`src/rtl/baud_ctrl.sv`:
```
// Run-time baud-rate controller: 16x oversampling tick plus bit strobe,
// with divisor updates deferred until both UART directions are idle.
module baud_ctrl #(
  parameter int DVSR_W   = 11,
  parameter int DVSR_RST = 650
) (
  input  logic              clk,
  input  logic              reset,
  input  logic              en,
  input  logic              wr_dvsr,
  input  logic [DVSR_W-1:0] dvsr_in,
  input  logic              tx_busy,
  input  logic              rx_busy,
  output logic              tick,
  output logic              bit_tick,
  output logic [DVSR_W-1:0] dvsr_q,
  output logic              pend
);

  typedef enum logic [0:0] {
    STOP = 1'b0,
    RUN  = 1'b1
  } state_t;

  state_t            state_r, state_s;
  logic [DVSR_W-1:0] cnt_r, cnt_s;
  logic [3:0]        sub_r, sub_s;
  logic [DVSR_W-1:0] act_r, act_s;
  logic [DVSR_W-1:0] nxt_r, nxt_s;
  logic              pend_r, pend_s;
  logic              tick_s;
  logic              apply_s;

  // Output decode, purely from registered state.
  always_comb begin
    tick_s   = (state_r == RUN) && (cnt_r == act_r);
    tick     = tick_s;
    bit_tick = tick_s && (sub_r == 4'd15);
    dvsr_q   = act_r;
    pend     = pend_r;
  end

  // State and datapath registers.
  always_ff @(posedge clk or posedge reset) begin
    if (reset) begin
      state_r <= STOP;
      cnt_r   <= '0;
      sub_r   <= 4'd0;
      act_r   <= DVSR_W'(DVSR_RST);
      nxt_r   <= '0;
      pend_r  <= 1'b0;
    end else begin
      state_r <= state_s;
      cnt_r   <= cnt_s;
      sub_r   <= sub_s;
      act_r   <= act_s;
      nxt_r   <= nxt_s;
      pend_r  <= pend_s;
    end
  end

  // Next-state logic: counters, FSM and divisor handoff.
  always_comb begin
    state_s = state_r;
    cnt_s   = '0;
    sub_s   = 4'd0;
    apply_s = 1'b0;

    case (state_r)
      STOP: begin
        // Busy inputs do not matter here: nothing is being clocked out.
        apply_s = pend_r;
        if (en) begin
          state_s = RUN;
        end else begin
          state_s = STOP;
        end
      end
      RUN: begin
        apply_s = pend_r && tick_s && !tx_busy && !rx_busy;
        if (!en) begin
          state_s = STOP;
        end else if (tick_s) begin
          state_s = RUN;
          cnt_s   = '0;
          sub_s   = apply_s ? 4'd0 : sub_r + 4'd1;
        end else begin
          state_s = RUN;
          cnt_s   = cnt_r + DVSR_W'(1);
          sub_s   = sub_r;
        end
      end
      default: begin
        state_s = STOP;
      end
    endcase

    if (apply_s) begin
      act_s = nxt_r;
    end else begin
      act_s = act_r;
    end

    // A write always re-arms pend, even when it lands on an apply edge.
    if (wr_dvsr) begin
      nxt_s  = dvsr_in;
      pend_s = 1'b1;
    end else begin
      nxt_s  = nxt_r;
      pend_s = apply_s ? 1'b0 : pend_r;
    end
  end

endmodule
```
`config.mk`:
```
export PLATFORM = ihp-sg13g2
export DESIGN_NAME = baud_ctrl
export DESIGN_NICKNAME = d
export VERILOG_FILES = /design/src/rtl/baud_ctrl.sv
export SDC_FILE = /design/constraint.sdc
export NUM_CORES = 1
export LEC_CHECK = 0
export ABC_AREA = 1
export BUFFER_PORTS_ARGS = -buffer_cell sg13g2_buf_2
export CORE_AREA = 17 17 85 155
export DETAILED_ROUTE_END_ITERATION = 10
export DIE_AREA = 0 0 102 172
export PLACE_DENSITY_LB_ADDON = 0.12
export SETUP_SLACK_MARGIN = 0.15
export SLEW_MARGIN = 20
export SYNTH_ARGS = -nofsm -noshare
export SYNTH_HDL_FRONTEND = slang
export SYNTH_SLANG_ARGS = --single-unit
export TNS_END_PERCENT = 10
```
`constraint.sdc`:
```
create_clock -name clk -period 1 [get_ports clk]
set_input_delay 0.15 -clock clk [delete_from_list [all_inputs] [get_ports clk]]
set_output_delay 0.15 -clock clk [all_outputs]
set_load 0.005 [all_outputs]
```
## After elaboration in Yosys (flattened, before gate mapping)

Cells that the tools add are included.

| cells by class | value |
|---|---|
| add/subtract/negate cells | 2 |
| multiply operators | 0 |
| div/mod/pow operators | 0 |
| magnitude comparators | 0 |
| eq/ne operators | 3 |
| shifts and indexed selects | 0 |
| mux-type cells | 11 |
| bitwise logic cells | 1 |
| reductions and logical operators | 8 |

Operator list:

| cell | count |
|---|---|
| 11-bit two-way mux | 3 |
| 4-bit two-way mux | 4 |
| 11-bit by 1-bit adder with 11-bit output (second input constant) | 1 |
| 11-bit == test | 1 |
| 1-bit logical AND | 5 |
| 4-bit by 1-bit adder with 4-bit output (second input constant) | 1 |
| 4-bit == test (second input constant) | 1 |
| 1-bit two-way mux | 3 |
| 3-bit by 2-bit != test with 1-bit output (second input constant) | 1 |
| 1-bit zero test | 2 |
| 1-bit one-hot mux with 2 select lines | 1 |
| 2-bit nonzero test | 1 |
| 1-bit NOT | 1 |

| storage, ports and cells | value |
|---|---|
| register bits | 39 |
| bits in latches | 0 |
| bits in writable memories | 0 |
| bits in read-only memories | 0 |
| output and inout bits | 14 |
| memories kept | 0 |

## Logic depth before layout (Yosys ltp)

Gate-level depths: netlist (run 1).

| logic depth | value |
|---|---|
| depth in word-level cells | 9 |
| gate-level depth with buffers | 12 |
| mapped depth without buffers | 12 |

## Least setup slack after synthesis (run 1)

No wires, ideal clock.

| path | value |
|---|---|
| path kind | register -> register |
| start | register cnt_r[1] |
| end | register cnt_r[10] |
| library setup time | 0.119 ns |
| data arrival time | 0.904 ns |
| required time | 0.881 ns |
| setup slack | -0.023 ns |
| stages on the path, launching flop included | 8 |
| clock period less this slack | 1.023 ns |
| cell sequence | dfrbpq_1 -> nand2_2 -> nor3_2 -> nand4_1 -> nor3_2 -> nand2_2 -> nand2_2 -> nor2b_2 |

| on the way | value |
|---|---|
| word-level cells in the longest chain between the ends | 5 |
| elaborated cells on any way between the ends | 6 |

Ends and longest elaborated chain:

| item | line | RTL |
|---|---|---|
| start: declaration | 26 | `logic [DVSR_W-1:0] cnt_r, cnt_s;` |
| start signal: assignment | 54 | `cnt_r <= cnt_s;` |
| parallel branches: the longest is 2 deep, another holds 11-bit by 1-bit adder with 11-bit output | n/a |  |
| 11-bit two-way mux * | 83 | `end else if (tick_s) begin` |
| 11-bit two-way mux * | 81 | `if (!en) begin` |
| 11-bit two-way mux * | 69 | `case (state_r)` |
| net cnt_s[10] | 26 |  |

Mark *: on every way through the listed nets, which the timed path passes.
A chain may end at the register's enable or synchronous reset.

## Worst setup path after layout (run 1)

| path | value |
|---|---|
| start | register act_r[10] (netlist: dvsr_q[10]) |
| end | output bit_tick |

| on the way | value |
|---|---|
| word-level cells in the longest chain between the ends | 3 |

Ends and longest elaborated chain:

| item | line | RTL |
|---|---|---|
| start: declaration | 28 | `logic [DVSR_W-1:0] act_r, act_s;` |
| start signal: assignment | 49 | `act_r <= DVSR_W'(DVSR_RST);` |
| start signal: assignment | 56 | `act_r <= act_s;` |
| 11-bit == test | 36 | `tick_s = (state_r == RUN) && (cnt_r == act_r);` |
| 1-bit logical AND | 36 |  |
| 1-bit logical AND | 38 | `bit_tick = tick_s && (sub_r == 4'd15);` |
| end: declaration | 15 | `output logic bit_tick,` |

Every way passes these cells.

==> results by group, run 1 <==
Worst setup path
  • Req. time, crit path: 0.85 ns
  • RR Endpoint: dvsr_q[6]
  • Origin of the critical flop-to-flop path: dvsr_q[1]
  • Flop2flop setup slack: -0.21 ns
  • Max FO, Critical Path: 2
  • Reg2reg path depth: 12
  • Crit. End Element: output port
  • Worst EP arrival: 1.14 ns
  • Setup CP Type: flop to output port
  • Crit start category: flop

Timing
  • RSZ-0062 raised after global routing: yes
  • Max Clk Rate: 773 MHz
  • Fin Clk Skew: 0.00905 ns
  • Final period util: 1.29
  • Final worst-path setup slack: -0.293 ns
  • Final hold vios: 0
  • Relative slew slack: 0.906
  • Max-fanout violation count: 0
  • Tightest Pin Transition: 0.235 ns
  • Hold WS: 0.0947 ns
  • Final setup vio count: 29
  • Tmin final: 1.29 ns
  • Final Max Slew Viols: 0

Final layout
  • # fillers: 545
  • Fin area: 4880 sq um
  • Filler-free cell count of the finished design: 359
  • Multi-input gate area: 1540 sq um
  • Area delta synth->final: 35.9%
  • Storage cell area: 1940 sq um
  • Final layout net count: 377
  • Share of cells above drive strength 1: 0.318
  • Diodes inserted: 0

GRT
  • Vias in the first global route: 1915
  • Largest net degree at the start of global routing: 9
  • Initial antenna violation count: 0
  • First-pass GRT wire length: 11300 um
  • Aggregate global-route resource usage: 0.0601
  • Grt total ovfl: 0

Placement
  • RePlAce Congestion: 0.503
  • Placed Instances: 329
  • Port Buffer Count: 30
  • Worst slack, placed: -0.145 ns
  • Final HPWL DP: 5480 um
  • Placed cell area: 4430 sq um

Clocking
  • Register clock-pin slew on the reported worst setup and hold paths: 0.04 ns
  • Clock tree buffer depth: 2
  • Clk Latency, worst-skew pair: 0.23 ns
  • Clk sink count: 39
  • H-tree levels: 3
  • CTS Buf Count: 9
  • CTS tree: done
  • Clock tree root driver cell: buf_4

Yosys
  • Compound-Gate Fraction of Synth Area: 0.0182
  • Largest family of logic cells by synthesized area: simple AND/OR/NAND/NOR gates
  • XOR/XNOR share of the synthesized area: 0.0243
  • Register bit total from synthesis: 39
  • Yosys warning total: 1
  • Post-synthesis net count: 245
  • Mapped Avg Cell Area: 15.7 sq um
  • Seq/Total Area, Yosys: 0.532
  • Mapped Cells: 228
  • Netlist Area Pre-Place: 3590 sq um
  • Post-synthesis mux area share: 0.0354
  • Distinct cells, synth: 28
  • Simple-Gate Fraction of Synth Area: 0.325

Floorplanning
  • # Taps: 0
  • IO Pins: 31
  • Die X: 102 um
  • Core Rows: 36
  • Initial Util: 0.390
  • Core Area: 9210 sq um
  • Die Y: 172 um
  • Die area: 17500 sq um

Power and ir drop
  • Pwr/cell area: 708 nW/um^2
  • LEAKAGE: 295 nW
  • Clk pwr share: 0.198
  • P_sw: 0.632 mW
  • Flop pwr share: 0.665
  • Peak supply drop: 5990 uV
  • Switch share: 0.183
  • Combinational Power Share: 0.137
  • Internal: 2.82 mW

Hold path
  • Worst hold endpoint: nxt_r[7]
  • Hold Path Cell Cnt: 3
  • HP Class: input pin to flop
  • Min-Delay Startpoint: dvsr_in[7]

Run status
  • Failing checks: setup timing
  • Status: finished, violations left

Job
  • MaxCap Viol Count: 0

Detailed routing
  • Via count: 1877
  • DRT iter0 DRCs: 97
  • Routed wire length: 7050 um
  • Routed length per instance: 19.6 um
  • Drt pass-1 iters: 4
  • Antenna Nets Post-Route: 0
  • DRC: 0
  • Vias/cell: 5.23
==> area by class of cell <==
class	count	share of cell area
Sequential cell	39	0.397
Clock buffer	9	0.0268
Multi-Input combinational cell	154	0.316
Timing Repair Buffer	126	0.220
Inverter	30	0.0383
Clock inverter	1	0.00112
==> routing by layer <==
metal / wire [um] / global-route usage / vias to the layer above
Metal4: 189 / 0 / 0
Metal3: 2950 / 0.0862 / 20
Metal1: - / - / 1023
Metal2: 3910 / 0.167 / 834
Metal5: 0 / 0 / -
==> cell usage after synthesis, drive strengths merged <==
master | number | area, sq um
nand3 | 16 | 145
mux2 | 7 | 127
buf | 5 | 59.9
a22oi | 1 | 10.8
and4 | 1 | 14.5
xnor2 | 4 | 58.1
nand4 | 8 | 87.1
nor4 | 2 | 21.8
xor2 | 2 | 29.0
o21ai | 5 | 45.4
nand2 | 59 | 475
nand3b | 1 | 12.7
nand2b | 6 | 54.4
nor2b | 5 | 49.0
nor3 | 11 | 114
and2 | 1 | 9.07
nor2 | 24 | 185
inv | 30 | 172
dfrbpq | 39 | 1910
a21oi | 1 | 9.07
==> how the worst max path moves through the flow <==
stage                    start  slack [ns]  cells after the start          to
floorplan             cnt_r[1]       -0.02                      7   cnt_r[10]
global placement      cnt_r[5]       -0.15                      9  dvsr_q[10]
detailed placement    cnt_r[5]       -0.14                      9   dvsr_q[6]
CTS                   cnt_r[4]       -0.29                      5    bit_tick
global route         dvsr_q[0]       -0.39                      7    bit_tick
finish              dvsr_q[10]       -0.29                      7    bit_tick
==> power by group through the flow <==
| stage | clock (mW) | sequential, mW | combinational [mW] |
|---|---|---|---|
| 2_1_floorplan | 0 | 2.30 | 0.202 |
| 3_3_place_gp | 0 | 2.30 | 0.422 |
| 3_5_place_dp | 0 | 2.31 | 0.425 |
| 4_1_cts | 0.715 | 2.30 | 0.445 |
| 5_1_grt | 0.773 | 2.31 | 0.528 |
| 6_report | 0.685 | 2.30 | 0.472 |
==> cell families after synthesis <==
logic type / Yosys count
xor+xnor: 6
mux: 7
simple gates: 134
flops: 39
compound gates: 7
buf+inv: 35
==> through the flow <==
step / util / total power [mW] / TNS [ns]
2_1_floorplan: - / 2.50 / -0.0234
3_3_place_gp: 0.481 / 2.73 / -2.57
3_5_place_dp: 0.481 / 2.73 / -2.70
4_1_cts: 0.509 / 3.46 / -2.68
5_1_grt: 0.530 / 3.61 / -7.60
6_report: 0.530 / 3.45 / -4.56
==> repair_timing <==
item | in CTS | in global routing
setup buffers | 4 | 15
hold buffers | 0 | 1
resized for setup | 29 | 13
pin swaps | 6 | 10
hold endpoints to repair | 0 | 1
setup endpoints to repair | 30 | 30
==> flip-flops by register name (all words and copies together), names as in the netlist <==
name,flops
nxt_r,11
sub_r,4
dvsr_q,11
cnt_r,11
state_r,1
pend,1
==> worst max-delay path: stages (launching register included) <==
cell and delay [ns]:
dfrbpq_2 0.19, inv_1 0.04, nand2_2 0.04, buf_1 0.06
and4_1 0.15, nand4_1 0.19, nor4_2 0.15, buf_2 0.11
==> layout by cell type, fill, tap and decap left out, types with 11 or more instances in the layout <==
| master | n |
|---|---|
| nand2_1 | 42 |
| inv_1 | 22 |
| buf_4 | 11 |
| dfrbpq_1 | 24 |
| buf_2 | 40 |
| nand2_2 | 17 |
| buf_1 | 79 |
| dfrbpq_2 | 15 |
| nand3_1 | 16 |
| nor2_1 | 19 |
Note: power is estimated with default switching activity, not from simulation.
==> run 2: changes to the inputs <==
==> constraint.sdc (replaced) <==
create_clock -name clk -period 1 [get_ports clk]
set_input_delay 0.15 -clock clk [delete_from_list [all_inputs] [get_ports clk]]
set_output_delay 0.15 -clock clk [all_outputs]
set_load 0.01 [all_outputs]
==> results by group, run 2 (synthesized netlist as in run 1, its figures left out) <==
Hold path
  • Worst hold endpoint: nxt_r[9]
  • HP Class: input pin to flop
  • Min-Delay Startpoint: dvsr_in[9]
  • Hold Path Cell Cnt: 3 (unchanged)

Worst setup path
  • Setup CP Type: flop to output port
  • CP startpoint: dvsr_q[10]
  • Crit. End Element: output port
  • RR Endpoint: cnt_r[10]
  • Crit start category: flop
  • Max FO, Critical Path: 2 (unchanged)
  • Reg2reg path depth: 8 (-4)
  • Flop2flop setup slack: -0.15 ns (+0.06 ns)
  • Worst EP arrival: 1.19 ns (+0.05 ns)
  • Origin of the critical flop-to-flop path: cnt_r[0]
  • Req. time, crit path: 0.85 ns (about the same)

Timing
  • Tmin final: 1.34 ns (+0.0449 ns)
  • Final period util: 1.34 (+0.0449)
  • Max-fanout violation count: 0 (unchanged)
  • Fin Clk Skew: 0.0137 ns (+0.00461 ns)
  • RSZ-0062 raised after global routing: yes
  • Final TNS setup: -3.74 ns (+0.812 ns)
  • Relative slew slack: 0.908 (+0.00156)
  • Final setup vio count: 29 (unchanged)
  • Hold WS: 0.0807 ns (-0.0140 ns)
  • Final hold vios: 0 (unchanged)
  • Tightest Pin Transition: 0.231 ns (-0.00391 ns)
  • Max Clk Rate: 747 MHz (-3.4%)
  • Final Max Slew Viols: 0 (unchanged)
  • Final worst-path setup slack: -0.338 ns (-0.0449 ns)

Clocking
  • Clk Latency, worst-skew pair: 0.24 ns (about the same)
  • Clk sink count: 39 (unchanged)
  • Register clock-pin slew on the reported worst setup and hold paths: 0.04 ns (about the same)
  • Clock tree buffer depth: 2 (unchanged)
  • CTS tree: done
  • Clock tree root driver cell: buf_4
  • H-tree levels: 3 (unchanged)
  • CTS Buf Count: 9 (unchanged)

Final layout
  • Storage cell area: 1940 sq um (unchanged)
  • Fin area: 4800 sq um (-1.7%)
  • Multi-input gate area: 1530 sq um (-0.94%)
  • Share of cells above drive strength 1: 0.324 (+0.00631)
  • Most common cell after layout, fill and taps aside: buf_1
  • Final layout net count: 370 (-1.9%)
  • Most frequent cells in the layout: buf_1 (72), buf_2 (41), nand2_1 (39)
  • Area delta synth->final: 33.7%
  • # fillers: 566 (+3.9%)
  • Filler-free cell count of the finished design: 352 (-1.9%)
  • Diodes inserted: 0 (unchanged)
  • Core Util, Final: 0.521 (-0.00887)

Floorplanning
  • Die X: 102 um (unchanged)
  • Die area: 17500 sq um (unchanged)
  • Die Y: 172 um (unchanged)
  • # Taps: 0 (unchanged)
  • Core Rows: 36 (unchanged)
  • IO Pins: 31 (unchanged)
  • Core Area: 9210 sq um (unchanged)
  • Initial Util: 0.390 (unchanged)

Detailed routing
  • Via count: 1893 (+0.85%)
  • Routed length per instance: 21.4 um (+8.9%)
  • DRC: 0 (unchanged)
  • Drt pass-1 iters: 4 (unchanged)
  • Vias/cell: 5.38 (+2.9%)
  • DRT iter0 DRCs: 115 (+19%)
  • Antenna Nets Post-Route: 0 (unchanged)
  • Routed wire length: 7530 um (+6.8%)

GRT
  • Vias in the first global route: 2055 (+7.3%)
  • Grt total ovfl: 0 (unchanged)
  • Largest net degree at the start of global routing: 9 (unchanged)
  • Initial antenna violation count: 0 (unchanged)
  • First-pass GRT wire length: 12200 um (+8.2%)
  • Aggregate global-route resource usage: 0.0658 (+0.00576)

Power and ir drop
  • Total design power: 3.50 mW (+1.3%)
  • Peak supply drop: 12300 uV (+100%)
  • Pwr/cell area: 729 nW/um^2 (+3.0%)
  • LEAKAGE: 295 nW (about the same)

Placement
  • Port Buffer Count: 30 (unchanged)
  • Worst slack, placed: -0.164 ns (-0.0191 ns)
  • Placed Instances: 325 (-1.2%)
  • RePlAce Congestion: 0.501 (-0.36%)
  • Placed cell area: 4360 sq um (-1.5%)
  • Final HPWL DP: 5740 um (+4.7%)

Run status
  • Status: finished, violations left
  • Failing checks: setup timing

Job
  • MaxCap Viol Count: 0 (unchanged)
==> run 2: per-layer routing <==
metal	vias to the layer above	global-route usage	wire (um)
Metal5	-	0	0
Metal4	0	0.00433	297
Metal3	46	0.0880	2940
Metal2	832	0.187	4290
Metal1	1015	-	-
==> run 2: worst max-delay path: stages, from the launching register on <==
cell      delay [ns]
dfrbpq_2        0.20
inv_2           0.03
nand2_2         0.03
buf_1           0.06
and4_1          0.15
nand4_1         0.19
nor4_2          0.17
buf_2           0.12
==> run 2: how the worst max path moves through the flow <==
stage	end	slack [ns]	cells after the start
global placement	dvsr_q[2]	-0.14	8
finish	bit_tick	-0.34	7
detailed placement	dvsr_q[1]	-0.16	8
global route	bit_tick	-0.44	7
floorplan	cnt_r[10]	-0.02	7
CTS	bit_tick	-0.29	7
==> run 2: power breakdown <==
group | internal, mW | switching [mW]
registers | 2.24 | 0.0546
clock network | 0.333 | 0.364
logic | 0.255 | 0.248
total | 2.83 | 0.667
==> run 2: what timing repair did <==
item	CTS	global route
hold buffers	0	1
setup buffers	11	5
endpoints found under the setup margin	30	35
pin swaps	10	8
gates resized for setup	32	14
hold endpoints to repair	0	1
==> run 2: area by class of cell <==
type	count	share of cell area
Timing Repair Buffer	119	0.211
Clock inverter	1	0.00113
Sequential cell	39	0.404
Clock buffer	9	0.0272
Inverter	30	0.0386
Multi-Input combinational cell	154	0.319
==> run 3: changes to the inputs <==
==> constraint.sdc (replaced) <==
create_clock -name clk -period 1.45 [get_ports clk]
set_input_delay 0.2175 -clock clk [delete_from_list [all_inputs] [get_ports clk]]
set_output_delay 0.2175 -clock clk [all_outputs]
set_load 0.01 [all_outputs]
==> results by group, run 3 (synthesized netlist as in run 1, its figures left out) <==
Clocking
  • H-tree levels: 3 (unchanged)
  • Clock tree root driver cell: buf_4
  • Clock tree buffer depth: 2 (unchanged)
  • Clk sink count: 39 (unchanged)
  • Register clock-pin slew on the reported worst setup and hold paths: 0.04 ns (about the same)
  • CTS tree: done
  • Clk Latency, worst-skew pair: 0.23 ns (about the same)
  • CTS Buf Count: 9 (unchanged)

Final layout
  • # fillers: 597 (+5.5%)
  • Share of cells above drive strength 1: 0.304 (-0.0200)
  • Most common cell after layout, fill and taps aside: nand2_1
  • Diodes inserted: 0 (unchanged)
  • Storage cell area: 1930 sq um (-0.37%)
  • Multi-input gate area: 1480 sq um (-3.4%)
  • Most frequent cells in the layout: nand2_1 (45), buf_2 (35), dfrbpq_1 (28)
  • Area delta synth->final: 16.2%
  • Core Util, Final: 0.453 (-0.0680)
  • Final layout net count: 301 (-19%)

Timing
  • Final setup vio count: 0 (-100%)
  • Final period util: 0.923
  • Final hold vios: 0 (unchanged)
  • Max Clk Rate: 747 MHz
  • Final Max Slew Viols: 0 (unchanged)
  • Tmin final: 1.34 ns
  • RSZ-0062 raised after global routing: yes
  • Relative slew slack: 0.909 (+0.00148)
  • Fin Clk Skew: 0.00733 ns (-0.00633 ns)
  • Final worst-path setup slack: 0.112 ns (+0.450 ns)
  • Max-fanout violation count: 0 (unchanged)
  • Tightest Pin Transition: 0.228 ns (-0.00371 ns)

Detailed routing
  • Drt pass-1 iters: 4 (unchanged)
  • DRT iter0 DRCs: 70 (-39%)
  • Routed length per instance: 23.7 um (+11%)
  • Vias/cell: 5.72 (+6.4%)
  • Antenna Nets Post-Route: 0 (unchanged)
  • Via count: 1619 (-14%)
  • DRC: 0 (unchanged)
  • Routed wire length: 6710 um (-11%)

Worst setup path
  • RR Endpoint: dvsr_q[2]
  • CP startpoint: dvsr_q[6]
  • Crit start category: flop
  • Worst Setup EP: bit_tick
  • Origin of the critical flop-to-flop path: cnt_r[8]
  • CP max-delay cell: dfrbpq_2
  • Reg2reg path depth: 11 (+3)
  • Req. time, crit path: 1.23 ns (+0.38 ns)
  • CP cell instances: inv_1, nand2_2, and4_1, nand4_1, nor4_1, buf_2
  • Max incr delay on CP: 0.19 ns (about the same)
  • Worst EP arrival: 1.12 ns (-0.07 ns)
  • Crit. End Element: output port
  • Max FO, Critical Path: 2 (unchanged)
  • Setup CP Type: flop to output port
  • Flop2flop setup slack: 0.21 ns (+0.36 ns)

Power and ir drop
  • Peak supply drop: 6240 uV (-49%)
  • Total design power: 2.31 mW (-34%)
  • Pwr/cell area: 554 nW/um^2 (-24%)
  • LEAKAGE: 328 nW (+11%)

Floorplanning
  • # Taps: 0 (unchanged)
  • IO Pins: 31 (unchanged)
  • Core Area: 9210 sq um (unchanged)
  • Die area: 17500 sq um (unchanged)
  • Die Y: 172 um (unchanged)
  • Core Rows: 36 (unchanged)
  • Initial Util: 0.390 (unchanged)
  • Die X: 102 um (unchanged)

GRT
  • Grt total ovfl: 0 (unchanged)
  • Initial antenna violation count: 0 (unchanged)
  • First-pass GRT wire length: 10700 um (-12%)
  • Largest net degree at the start of global routing: 9 (unchanged)
  • Aggregate global-route resource usage: 0.0586 (-0.00720)
  • Vias in the first global route: 1715 (-17%)

Placement
  • RePlAce Congestion: 0.500 (-0.24%)
  • Final HPWL DP: 5170 um (-9.9%)
  • Worst slack, placed: 0.141 ns (+0.305 ns)
  • Port Buffer Count: 30 (unchanged)

Hold path
  • HP Class: input pin to flop

Job
  • MaxCap Viol Count: 0 (unchanged)

Run status
  • Status: complete, no violations
-- run 3: cell type report --
class	instances	area share
clock inverter	1	0.00130
multi-input combinational	154	0.354
sequential	39	0.463
timing repair buffer	50	0.108
clock buffer	9	0.0313
inverter	30	0.0430
-- run 3: stage by stage --
| stage | area, sq um | hold slack, ns | setup TNS (ns) | cells |
|---|---|---|---|---|
| 3_5_place_dp | 3910 | 0.288 | 0 | 267 |
| 3_3_place_gp | 3910 | 0.284 | 0 | 267 |
| 6_report | 4170 | 0.0846 | 0 | 283 |
| 5_1_grt | 4170 | 0.0535 | -0.0162 | 283 |
| 4_1_cts | 4120 | 0.0715 | 0 | 282 |
| 2_1_floorplan | 3590 | 0.250 | 0 | 228 |
-- run 3: what timing repair did --
action | CTS | global route
hold buffers | 0 | 0
gates resized for setup | 13 | 11
setup buffers | 5 | 1
pin swaps | 3 | 3
endpoints found under the setup margin | 9 | 15
cloned | 0 | 0
-- run 3: how the worst min path moves through the flow --
stage	startpoint	to	slack (ns)	depth (start not counted)
finish	en	state_r	0.08	1
global route	en	state_r	0.05	1
CTS	en	state_r	0.07	1
detailed placement	nxt_r[6]	dvsr_q[6]	0.29	2
global placement	nxt_r[0]	dvsr_q[0]	0.28	2
floorplan	en	state_r	0.25	0
-- run 3: worst max-delay path, delay by kind of cell, from the launching register on --
kind | cells | cell delay (ns)
flip-flops | 1 | 0.19
AND/OR/NAND/NOR | 4 | 0.52
buffers and inverters | 2 | 0.19
-- run 3: metal layers --
layer	global-route usage	wire length, um	share of wire	up-vias
Metal1	-	-	-	869
Metal2	0.164	3800	0.57	721
Metal3	0.0833	2780	0.41	29
Metal4	0	125	0.019	0
Metal5	0	0	0	-
-- run 3: where the power goes --
| group | switching [mW] | internal, mW | total (mW) |
|---|---|---|---|
| sequential | 0.0444 | 1.54 | 1.59 |
| clock | 0.242 | 0.229 | 0.472 |
| combinational | 0.136 | 0.118 | 0.254 |
| total | 0.422 | 1.89 | 2.31 |
